**src/rtl/clock_mode_controller_pkg.sv**
```systemverilog
// Shared encodings for the clock UI sequencer: modes, edit fields, button indices, FSM states.
package clock_ctrl_pkg;

  typedef enum logic [1:0] {
    MODE_CLOCK     = 2'd0,
    MODE_STOPWATCH = 2'd1,
    MODE_ALARM     = 2'd2
  } mode_e;

  typedef enum logic [1:0] {
    FIELD_SEC  = 2'd0,
    FIELD_MIN  = 2'd1,
    FIELD_HOUR = 2'd2
  } field_e;

  typedef enum logic [1:0] {
    ST_IDLE = 2'd0,
    ST_EDIT = 2'd1,
    ST_SYNC = 2'd2
  } state_e;

  localparam int BTN_SET       = 0;
  localparam int BTN_SEL       = 1;
  localparam int BTN_CLEAR     = 2;
  localparam int BTN_MODE      = 3;
  localparam int BTN_ALARM_CLR = 4;
  localparam int BTN_SYNC      = 5;

  function automatic mode_e next_mode(input mode_e m);
    case (m)
      MODE_CLOCK:     return MODE_STOPWATCH;
      MODE_STOPWATCH: return MODE_ALARM;
      default:        return MODE_CLOCK;
    endcase
  endfunction

  function automatic field_e next_field(input field_e f);
    case (f)
      FIELD_SEC: return FIELD_MIN;
      FIELD_MIN: return FIELD_HOUR;
      default:   return FIELD_SEC;
    endcase
  endfunction

  function automatic logic [2:0] field_onehot(input field_e f);
    case (f)
      FIELD_SEC:  return 3'b001;
      FIELD_MIN:  return 3'b010;
      FIELD_HOUR: return 3'b100;
      default:    return 3'b000;
    endcase
  endfunction

endpackage

```
**src/rtl/clock_mode_controller_edit_timer.sv**
```systemverilog
// Edit-mode cycle timing: blink half-period strobe and, with SET_TIMEOUT_EN defined,
// the inactivity timeout strobe. Both restart on i_clr and stay idle while i_en is low.
module edit_timer #(
  parameter int BLINK_DIV  = 25_000_000,
  parameter int TMO_CYCLES = 1_000_000_000
) (
  input  logic clk,
  input  logic reset,
  input  logic i_en,
  input  logic i_clr,
  output logic o_blink_tgl,
  output logic o_timeout
);

  localparam int BW = (BLINK_DIV > 1) ? $clog2(BLINK_DIV) : 1;

  logic [BW-1:0] r_blink_cnt;
  logic          w_blink_wrap;

  assign w_blink_wrap = (r_blink_cnt == BW'(BLINK_DIV - 1));
  assign o_blink_tgl  = i_en && !i_clr && w_blink_wrap;

  always_ff @(posedge clk or posedge reset) begin
    if (reset) begin
      r_blink_cnt <= {BW{1'b0}};
    end else if (i_clr || !i_en || w_blink_wrap) begin
      r_blink_cnt <= {BW{1'b0}};
    end else begin
      r_blink_cnt <= r_blink_cnt + BW'(1);
    end
  end

`ifdef SET_TIMEOUT_EN
  localparam int TW = (TMO_CYCLES > 1) ? $clog2(TMO_CYCLES) : 1;

  logic [TW-1:0] r_tmo_cnt;
  logic          w_tmo_hit;

  assign w_tmo_hit = (r_tmo_cnt == TW'(TMO_CYCLES - 1));
  // A button event in the terminal cycle restarts the count rather than expiring it.
  assign o_timeout = i_en && !i_clr && w_tmo_hit;

  always_ff @(posedge clk or posedge reset) begin
    if (reset) begin
      r_tmo_cnt <= {TW{1'b0}};
    end else if (i_clr || !i_en || w_tmo_hit) begin
      r_tmo_cnt <= {TW{1'b0}};
    end else begin
      r_tmo_cnt <= r_tmo_cnt + TW'(1);
    end
  end
`else
  assign o_timeout = 1'b0;
`endif

endmodule

```
**src/rtl/clock_mode_controller.sv**
```systemverilog
// Clock user-interface sequencer: IDLE/EDIT/SYNC FSM driven by debounced button edges.
// Define SET_TIMEOUT_EN to leave EDIT automatically after TIMEOUT_SEC of inactivity.
module clock_mode_controller
  import clock_ctrl_pkg::*;
#(
  parameter int CLK_FREQ    = 100_000_000,
  parameter int TIMEOUT_SEC = 10,
  parameter int BLINK_DIV   = 25_000_000
) (
  input  logic       clk,
  input  logic       reset,
  input  logic [5:0] btn_nedge,
  input  logic       btn_pedge,
  input  logic       sync_ack,
  output logic [1:0] mode,
  output logic       editing,
  output logic [1:0] field,
  output logic [2:0] inc,
  output logic       sw_run,
  output logic       sw_clr,
  output logic       alarm_ack,
  output logic       sync_req,
  output logic       blink
);

  state_e     r_state;
  mode_e      r_mode;
  field_e     r_field;
  logic       r_editing;
  logic [2:0] r_inc;
  logic       r_sw_run;
  logic       r_sw_clr;
  logic       r_alarm_ack;
  logic       r_sync_req;
  logic       r_blink;

  logic w_in_edit;
  logic w_tmr_clr;
  logic w_blink_tgl;
  logic w_timeout;

  assign w_in_edit = (r_state == ST_EDIT);
  assign w_tmr_clr = !w_in_edit || btn_nedge[BTN_SET] || btn_nedge[BTN_SEL] || btn_pedge;

  edit_timer #(
    .BLINK_DIV (BLINK_DIV),
    .TMO_CYCLES(CLK_FREQ * TIMEOUT_SEC)
  ) u_edit_timer (
    .clk        (clk),
    .reset      (reset),
    .i_en       (w_in_edit),
    .i_clr      (w_tmr_clr),
    .o_blink_tgl(w_blink_tgl),
    .o_timeout  (w_timeout)
  );

  always_ff @(posedge clk or posedge reset) begin
    if (reset) begin
      r_state     <= ST_IDLE;
      r_mode      <= MODE_CLOCK;
      r_field     <= FIELD_SEC;
      r_editing   <= 1'b0;
      r_inc       <= 3'b000;
      r_sw_run    <= 1'b0;
      r_sw_clr    <= 1'b0;
      r_alarm_ack <= 1'b0;
      r_sync_req  <= 1'b0;
      r_blink     <= 1'b0;
    end else begin
      r_inc       <= 3'b000;
      r_sw_clr    <= 1'b0;
      r_alarm_ack <= btn_nedge[BTN_ALARM_CLR];
      case (r_state)
        ST_IDLE: begin
          r_blink <= 1'b0;
          if (btn_nedge[BTN_SYNC] && (r_mode == MODE_CLOCK)) begin
            r_state    <= ST_SYNC;
            r_sync_req <= 1'b1;
          end else if (btn_nedge[BTN_SET]) begin
            if (r_mode == MODE_STOPWATCH) begin
              r_sw_run <= !r_sw_run;
            end else begin
              r_state   <= ST_EDIT;
              r_editing <= 1'b1;
              r_field   <= FIELD_SEC;
              r_blink   <= 1'b1;
            end
          end else if (btn_nedge[BTN_MODE]) begin
            r_mode <= next_mode(r_mode);
          end else if (btn_nedge[BTN_CLEAR] && (r_mode == MODE_STOPWATCH) && !r_sw_run) begin
            r_sw_clr <= 1'b1;
          end else begin
            r_state <= ST_IDLE;
          end
        end
        ST_EDIT: begin
          // Clear shares the up button, so its release is deliberately not decoded here.
          if (btn_nedge[BTN_SET] || w_timeout) begin
            r_state   <= ST_IDLE;
            r_editing <= 1'b0;
            r_blink   <= 1'b0;
          end else if (btn_nedge[BTN_SEL]) begin
            r_field <= next_field(r_field);
          end else if (btn_pedge) begin
            r_inc   <= field_onehot(r_field);
            r_blink <= 1'b1;
          end else if (w_blink_tgl) begin
            r_blink <= !r_blink;
          end else begin
            r_blink <= r_blink;
          end
        end
        ST_SYNC: begin
          if (btn_nedge[BTN_SYNC] || sync_ack) begin
            r_state    <= ST_IDLE;
            r_sync_req <= 1'b0;
          end else begin
            r_sync_req <= 1'b1;
          end
        end
        default: begin
          r_state    <= ST_IDLE;
          r_editing  <= 1'b0;
          r_sync_req <= 1'b0;
          r_blink    <= 1'b0;
        end
      endcase
    end
  end

  assign mode      = r_mode;
  assign editing   = r_editing;
  assign field     = r_field;
  assign inc       = r_inc;
  assign sw_run    = r_sw_run;
  assign sw_clr    = r_sw_clr;
  assign alarm_ack = r_alarm_ack;
  assign sync_req  = r_sync_req;
  assign blink     = r_blink;

endmodule
```
**config.mk**
```make
export PLATFORM = ihp-sg13g2
export DESIGN_NAME = clock_mode_controller
export DESIGN_NICKNAME = d
export VERILOG_FILES = /design/src/rtl/clock_mode_controller_pkg.sv /design/src/rtl/clock_mode_controller_edit_timer.sv /design/src/rtl/clock_mode_controller.sv
export SDC_FILE = /design/constraint.sdc
export NUM_CORES = 1
export LEC_CHECK = 0
export ABC_AREA = 1
export ABC_CLOCK_PERIOD_IN_PS = 4900
export BUFFER_PORTS_ARGS = -buffer_cell sg13g2_buf_2
export CAP_MARGIN = 20
export CORE_MARGIN = 20
export CORE_UTILIZATION = 40
export DETAILED_ROUTE_END_ITERATION = 10
export PLACE_DENSITY_LB_ADDON = 0.1
export SLEW_MARGIN = 30
export SYNTH_ARGS = -nofsm -noshare
export SYNTH_HDL_FRONTEND = slang
export SYNTH_SLANG_ARGS = --single-unit
```
**constraint.sdc**
```tcl
create_clock -name clk -period 4.9 [get_ports clk]
set_clock_uncertainty 0.1 [all_clocks]
set_input_delay 0 -clock clk [delete_from_list [all_inputs] [get_ports clk]]
set_output_delay 0 -clock clk [all_outputs]
set_load 0.005 [all_outputs]
```
[Word level (Yosys, flattened, before mapping)]
Index checks and enable logic that the tools add are counted.
Widths: inputs -> output; s select.
Storage, ports and cells
  input port bits: 10
  output and inout port bits: 13
  word-level logic and storage cells: 104
  register bits: 40
Operators by class
  add/sub/neg operators: 1
  equal/unequal tests: 19
  bitwise gates (word level): 4
  reductions and logical operators: 26
  multiplexer cells: 43
Operators by type and width (count)
  $add 25x1->25 const B: 1
  $eq 25x25->1 const B: 1
  $mux 25: 1
  $mux 2: 12
  $mux 1: 18
  $ne 2x2->1 const B: 8
  $ne 4x4->1 const B: 4
  $mux 3: 4
  $pmux 2 s2: 3
  $reduce_and 5->1: 2
  $pmux 1 s3: 3
  $pmux 3 s3: 1
  $reduce_and 4->1: 2
  $eq 2x1->1 const B: 3
  $logic_not 2->1: 3
  $logic_or 1x1->1: 6
  $pmux 2 s3: 1
  $reduce_and 6->1: 1
  $logic_and 1x1->1: 5
  $eq 2x2->1 const B: 2
  $logic_not 1->1: 4
  $not 1->1: 4
  $ne 3x3->1 const B: 1
  $reduce_and 3->1: 1
  2 further kinds: 2

[Logic depth before layout (Yosys ltp)]
Gate-level depths: netlist of run 1.
  depth in word-level cells: 13
  depth in mapped cells: 11
  gate-level depth less buffers: 10

[Modules after synthesis]
Synthesis of run 1 repeated with hierarchy kept, for this count alone.
Unflattened totals
  cell total of the unflattened synthesis: 235
  area total of the unflattened synthesis: 3503.6 sq um
Modules (own cells, without submodules)
  edit_timer: area an instance 2153.7 sq um, cells an instance 145, sequential area each 1224.7 sq um, instances 1
  clock_mode_controller: area an instance 1349.9 sq um, cells an instance 90, sequential area each 734.8 sq um, instances 1

[Least setup slack after synthesis of run 1]
OpenSTA, ideal clock, no wires.
  kind: flip-flop to flip-flop
  start: reg u_edit_timer.r_blink_cnt[2]
  end: reg u_edit_timer.r_blink_cnt[24]
  arrival time: 1.432 ns
  buffers on the path: 0
  data required time: 4.680 ns
  stages on the path, launching flop included: 10
  period minus slack after synthesis: 1.652 ns
  path slack: 3.248 ns
  cell sequence: dfrbpq_1 -> inv_8 -> nor3_2 -> nand4_1 -> nor3_2 -> nand4_1 -> nor3_2 -> nand3_1 -> nand2_1 -> nor2b_2
On the way
  word-level cells in the longest chain between the ends: 3
  elaborated cells between the ends (all ways): 4
  those cells by class: add/sub (1); eq/ne (1); mux (1); reduce/logical (1)
Ends and longest elaborated chain
  start: declaration: RTL line clock_mode_controller_edit_timer.sv:17  | logic [BW-1:0] r_blink_cnt;
  start signal: assignment: RTL line clock_mode_controller_edit_timer.sv:25  | r_blink_cnt <= {BW{1'b0}};
  start signal: assignment: RTL line clock_mode_controller_edit_timer.sv:27  | r_blink_cnt <= {BW{1'b0}};
  start signal: assignment: RTL line clock_mode_controller_edit_timer.sv:29  | r_blink_cnt <= r_blink_cnt + BW'(1);
  branches (longest 2 deep; another with $add 25x1->25)
  $mux 25 (*): RTL line clock_mode_controller_edit_timer.sv:26  | end else if (i_clr || !i_en || w_blink_wrap) begin
Mark *: on every way between the ends.
A chain may end at the register's enable or synchronous reset.

[Worst setup path after layout of run 1]
  start: reg u_edit_timer.r_blink_cnt[0]
  end: reg u_edit_timer.r_blink_cnt[24]
The elaborated chain is that of the path after synthesis.

==> impl_metrics.json, run 1 <==
{
  "status": "finished, final reports clean",
  "reg2reg_to": "u_edit_timer.r_blink_cnt[24]",
  "reg2reg_from": "u_edit_timer.r_blink_cnt[0]",
  "diodes": 0,
  "synth_fp_nets": 219,
  "vias": 1452,
  "finalSetupViolCount": 0,
  "startpoint_type": "flop",
  "route.metal4.wl_um": 73,
  "cts_tree": "done",
  "finalInstanceArea_sq_um": 3912,
  "crit_path_end_kind": "flop",
  "period_minus_slack_ps": 1949,
  "gr-total-overflow": 0,
  "numPortBuffers": 22,
  "fp.dieW_um": 131.5,
  "hp-class": "in2reg",
  "fin_nets": 270,
  "die-area_sq_um": 17300,
  "top_level_ports": 23,
  "cp.arrival_ps": 1950,
  "power.density_nw_per_um2": 197.1,
  "clock_latency_ps": 230,
  "fillers": 483,
  "finalPower_mw": 0.7709,
  "grt_pass1_wl_um": 8791,
  "wl_metal3_um": 2429,
  "syn_inst": 209,
  "finalCritPeriodShare_pct": 39.77,
  "grt_setup_unrepaired": "no",
  "fanout_violations": 0,
  "grt_pass1_vias": 1514,
  "start_util_pct": 42.27,
  "grt.total_usage_pct": 4.621,
  "p_leak_nw": 264.2,
  "htreeDepth": 3,
  "placed_area_sq_um": 3602,
  "reg2reg_depth": 10,
  "final_cells": 258,
  "drt_first_pass_iters": 4,
  "area_delta_synth_final_pct": 16.73,
  "clock-sinks": 40,
  "required_ps": 4910,
  "final_core_util_pct": 49.34,
  "num_tap_cells": 0,
  "clk_pin_slew_ps": 40,
  "synth_area_per_cell_sq_um": 16.03,
  "ir_drop_uv": 1373,
  "worst-path-max-fanout": 7,
  "clock_path_buffers": 2,
  "cts_inserted_buffers": 9,
  "design.core.area_sq_um": 7929,
  "post-dp-hpwl_um": 4102,
  "path_class": "reg2reg",
  "yosys_warnings": 1,
  "final_max_slew_viol_count": 0,
  "grt_max_degree": 9,
  "endpoint": "u_edit_timer.r_blink_cnt[24]",
  "synth_seq_cells": 40,
  "rows": 23,
  "drcViolationCount": 0,
  "grt_antenna_before_repair": 0,
  "seq_area_sq_um": 1960,
  "die_h_um": 131.5,
  "post-cts-setup-buffers": 0,
  "gp_congestion": 0.5105,
  "setup.worst_path.start": "u_edit_timer.r_blink_cnt[0]",
  "holdPathStages": 7,
  "synth_ff_type": "dfrbpq_1",
  "final_hold_viol_count": 0,
  "worst_slew_pin_slew_ps": 285.6,
  "r2r_slack_ps": 2950,
  "viasPerCell": 5.628,
  "synth_cell_types": 23,
  "drt-wirelength-per-cell_um": 21.01,
  "syn_area_sq_um": 3351,
  "wl_metal2_um": 2918,
  "ys_seq_area_share_pct": 58.47,
  "cts_root_buf": "buf_4",
  "fmax_mhz": 513.1,
  "dp.cells": 238,
  "wl_um": 5421,
  "cap_violations": 0,
  "drtIter0Drc": 49,
  "multiInputGateArea_sq_um": 1163,
  "slew_headroom_pct": 88.61,
  "drive_gt1_share_pct": 14.34,
  "tns_ps": 0,
  "ant_nets": 0
}
[worst max-delay path, cell delays in order (launching register included)]
cell and delay [ps]:
dfrbpq_1 210, nand2_2 80, nor3_2 130, nand4_1 270
nor3_2 160, nand4_1 290, nor3_2 150, buf_1 170
nand3_1 110, nand2_1 50, nor2b_2 90
[per-stage QoR]
| stage | worst slack (ps) | hold slack [ps] |
|---|---|---|
| after floorplan | 3248 | -67.77 |
| after global placement | 2930 | -7.740 |
| after detailed placement | 2939 | -8.245 |
| after CTS | 2924 | 33.54 |
| after global routing | 2717 | 56.88 |
| final | 2951 | 47.30 |
[area by class of cell]
type                            count  share of cell area, %
Clock buffer                        9                  3.340
Inverter                           37                  5.473
Multi-Input combinational cell    130                  29.73
Sequential cell                    40                  50.09
Timing Repair Buffer               42                  11.36
[kinds of logic after synthesis]
group           synth area share [%]
compound gates                 5.305
xor+xnor                      0.8663
buf+inv                        6.822
flops                          58.47
simple gates                   28.53
[timing repair]
item                      in CTS  in global routing
resized for setup              0                  0
hold buffers                  11                  0
hold endpoints to repair      20                  0
[flip-flops by register name (all words and copies together) (netlist names)]
signal and flops:
r_state 2, mode 2, u_edit_timer.r_blink_cnt 25, blink 1, editing 1, field 2
alarm_ack 1, sw_run 1, inc 3, sw_clr 1, sync_req 1
[cell usage after synthesis, drive strengths merged (3+ instances only)]
library cell	n	area share, %
dfrbpq	40	58
inv	37	6.4
nor3	29	8.5
nor2	28	6.1
nand2	25	5.5
a21oi	9	2.4
o21ai	8	2.2
nand4	7	2.3
nand3	5	1.4
nor4	4	1.3
nand2b	3	0.81
[power by group]
part           switching [mW]  internal (mW)
Sequential             0.0195          0.495
Combinational          0.0655         0.0528
Clock                  0.0704         0.0672
[layer usage]
metal   track usage, %  share of wire (%)
Metal2           11.26                 54
Metal3           7.619                 45
Metal5               0                  0
Metal4         0.05424                1.3
[cells in the final DEF (no fill, tap or decap), types with 7 or more instances in the layout]
master          n
inv_1          36
o21ai_1         8
buf_4           9
nand4_1         7
buf_2          22
nand2_1        24
dlygate4sd3_1  11
dfrbpq_1       40
nor2_1         28
nor3_1         26
buf_1           9
a21oi_1         9
[how the worst min path moves through the flow]
stage | startpoint | to | slack [ps]
floorplan | btn_nedge[4] | alarm_ack | -70
global placement | btn_nedge[4] | alarm_ack | -8
detailed placement | btn_nedge[4] | alarm_ack | -8
CTS | btn_nedge[5] | r_state[1] | 30
global route | btn_nedge[5] | r_state[1] | 60
finish | btn_nedge[5] | r_state[1] | 50
(Power assumes the default switching activity.)
==> run 2: changes to the inputs <==
- ABC_AREA: 1 -> 0
- ABC_CLOCK_PERIOD_IN_PS: 4900 -> 1900
- clock period: 4.9 -> 1.9 ns (I/O delays scaled with it)
==> run 2 against run 1 <==
  * Critical endpoint is now mode[0]
  * Synthesized cell count down 5.7%
  * Via count grew 2.3%
  * Register-to-register slack lost 2700 ps
  * Wire length is 7.3% higher
  * Combinational power rose by 150%
  * Fmax up 16%
  * Design area up 4.6%
  * Power grew to 2.6 times the previous value
  * Largest power group unchanged
==> impl_metrics.json, run 2 <==
{
  "syn_area_sq_um": 3582,
  "required_ps": 1910,
  "reg2reg_depth": 6,
  "design.core.area_sq_um": 8535,
  "numPortBuffers": 22,
  "ant_nets": 0,
  "drt_first_pass_iters": 4,
  "finalSetupViolCount": 0,
  "grt_pass1_wl_um": 9590,
  "status": "finished, final reports clean",
  "cts_inserted_buffers": 9,
  "gr-total-overflow": 0,
  "synth_cell_types": 29,
  "syn_inst": 197,
  "wl_um": 5815,
  "fillers": 504,
  "synth_fp_nets": 207,
  "drcViolationCount": 0,
  "final_max_slew_viol_count": 0,
  "path_class": "reg2reg",
  "post-dp-hpwl_um": 4409,
  "area_delta_synth_final_pct": 14.29,
  "ys_seq_area_share_pct": 54.71,
  "fin_nets": 257,
  "yosysTopAreaCellShare_pct": 54.71,
  "clk_pin_slew_ps": 40,
  "clock_latency_ps": 220,
  "synthTopCellsByCount": "dfrbpq_1, nor2_1, xor2_1",
  "ys_top_cells_by_area": "dfrbpq_1, xor2_1, nor2_1",
  "synth_seq_cells": 40,
  "yosysMostFrequentCell": "dfrbpq_1",
  "ir_drop_uv": 3433,
  "synth_ff_type": "dfrbpq_1",
  "die_h_um": 134.6,
  "fin_ws_ps": 219.9,
  "post-cts-setup-buffers": 0,
  "fanout_violations": 0,
  "synth_area_per_cell_sq_um": 18.18,
  "reg2reg_from": "r_state[1]",
  "yosys_warnings": 1,
  "htreeDepth": 3,
  "most-common-layout-cells": "dfrbpq_1, nor2_1, xor2_1, buf_2, buf_1",
  "drtIter0Drc": 63,
  "worst-path-max-fanout": 7,
  "finalInstanceArea_sq_um": 4093,
  "reg2reg_to": "mode[0]",
  "grt_pass1_vias": 1538,
  "gp_congestion": 0.5061,
  "placed_area_sq_um": 3750,
  "hp-class": "in2reg",
  "p_leak_nw": 295.7,
  "final_hold_viol_count": 0,
  "vias": 1485,
  "fmax_mhz": 595.2,
  "r2r_slack_ps": 220,
  "period_minus_slack_ps": 1680,
  "viasPerCell": 6.061,
  "route.metal4.wl_um": 55,
  "min_from": "btn_nedge[4]",
  "largest_reg_flops": 25,
  "wl_metal2_um": 3307,
  "cts_root_buf": "buf_4",
  "power.density_nw_per_um2": 482.9,
  "die-area_sq_um": 18120,
  "startpoint_type": "flop",
  "num_tap_cells": 0,
  "holdPathStages": 2,
  "cp.arrival_ps": 1690,
  "wl_metal3_um": 2452,
  "clock-sinks": 40,
  "drt-wirelength-per-cell_um": 23.73,
  "cap_violations": 0,
  "fp.dieW_um": 134.6,
  "slew_headroom_pct": 90.32,
  "drive_gt1_share_pct": 14.29,
  "rows": 24,
  "tns_ps": 0,
  "crit_path_end_kind": "flop",
  "grt.total_usage_pct": 4.826,
  "worst_slew_pin_slew_ps": 242.8,
  "grt_antenna_before_repair": 0,
  "largest_register": "u_edit_timer.r_blink_cnt",
  "whs_endpoint": "alarm_ack",
  "holdWs_ps": 139.4,
  "pre_cts_ws_ps": 414.7,
  "top_level_ports": 23,
  "final_common_cell": "dfrbpq_1",
  "grt_max_degree": 9,
  "clock_path_buffers": 2,
  "grt_setup_unrepaired": "no",
  "start_util_pct": 41.96,
  "final_core_util_pct": 47.96,
  "synth_largest_area_cell": "dfrbpq_1",
  "cts_tree": "done",
  "diodes": 0,
  "finalCritPeriodShare_pct": 88.43
}
[run 2: stage by stage]
stage                     cells  total power, mW
after floorplan             197            1.503
after global placement      223            1.602
after detailed placement    223            1.612
after CTS                   245            1.994
after global routing        245            2.069
final                       245            1.977
[run 2: how the worst max path moves through the flow]
stage               cells past startpoint  slack (ps)                            to                         from
floorplan                               7         640   u_edit_timer.r_blink_cnt[7]  u_edit_timer.r_blink_cnt[0]
global placement                        6         430  u_edit_timer.r_blink_cnt[14]  u_edit_timer.r_blink_cnt[0]
detailed placement                      6         410  u_edit_timer.r_blink_cnt[17]  u_edit_timer.r_blink_cnt[0]
CTS                                     6         210                       mode[0]                   r_state[1]
global route                            6          80                       mode[0]                   r_state[1]
finish                                  6         220                       mode[0]                   r_state[1]
[run 2: cells by family (layout without fill, tap and decap cells)]
family | count (synthesis) | in the layout | synth area share [%]
buffers and inverters | 18 | 66 | 4.965
multiplexers | 1 | 1 | 0.5066
AND/OR/NAND/NOR | 102 | 102 | 26.70
flip-flops | 40 | 40 | 54.71
AO/OA/AOI/OAI | 11 | 11 | 2.989
XOR/XNOR | 25 | 25 | 10.13
[run 2: routing by layer]
layer   vias up  GRT usage (%)  part of all wire [%]
Metal1      794              -                     -
Metal2      674          13.06                    57
Metal3       17          7.022                    42
Metal4        0              0                  0.95
Metal5        -              0                     0
[run 2: cell type report]
| class | instances | area (sq um) | area share, % |
|---|---|---|---|
| clock buffer | 9 | 130.6 | 3.191 |
| inverter | 7 | 38.10 | 0.9309 |
| multi-input combinational | 139 | 1444 | 35.28 |
| sequential | 40 | 1960 | 47.87 |
| timing repair buffer | 50 | 520.7 | 12.72 |
[run 2: what timing repair did]
item                                   CTS  global route
hold buffers                            13             0
endpoints found under the hold margin   20             0
resized for setup                        0             0
[run 2: worst max-delay path, cell delays in order, from the launching register on]
cell           delay [ps]
dfrbpq_1              230
nor3_1                170
nand2_1               130
nor4_1                110
dlygate4sd3_1         400
a21o_1                 60
dlygate4sd3_1         360
[run 2: power by group]
part           total (mW)  internal, mW  switching [mW]
Clock               0.352         0.173           0.178
Combinational       0.290         0.152           0.138
Sequential           1.34          1.27          0.0674
Total                1.98          1.59           0.384
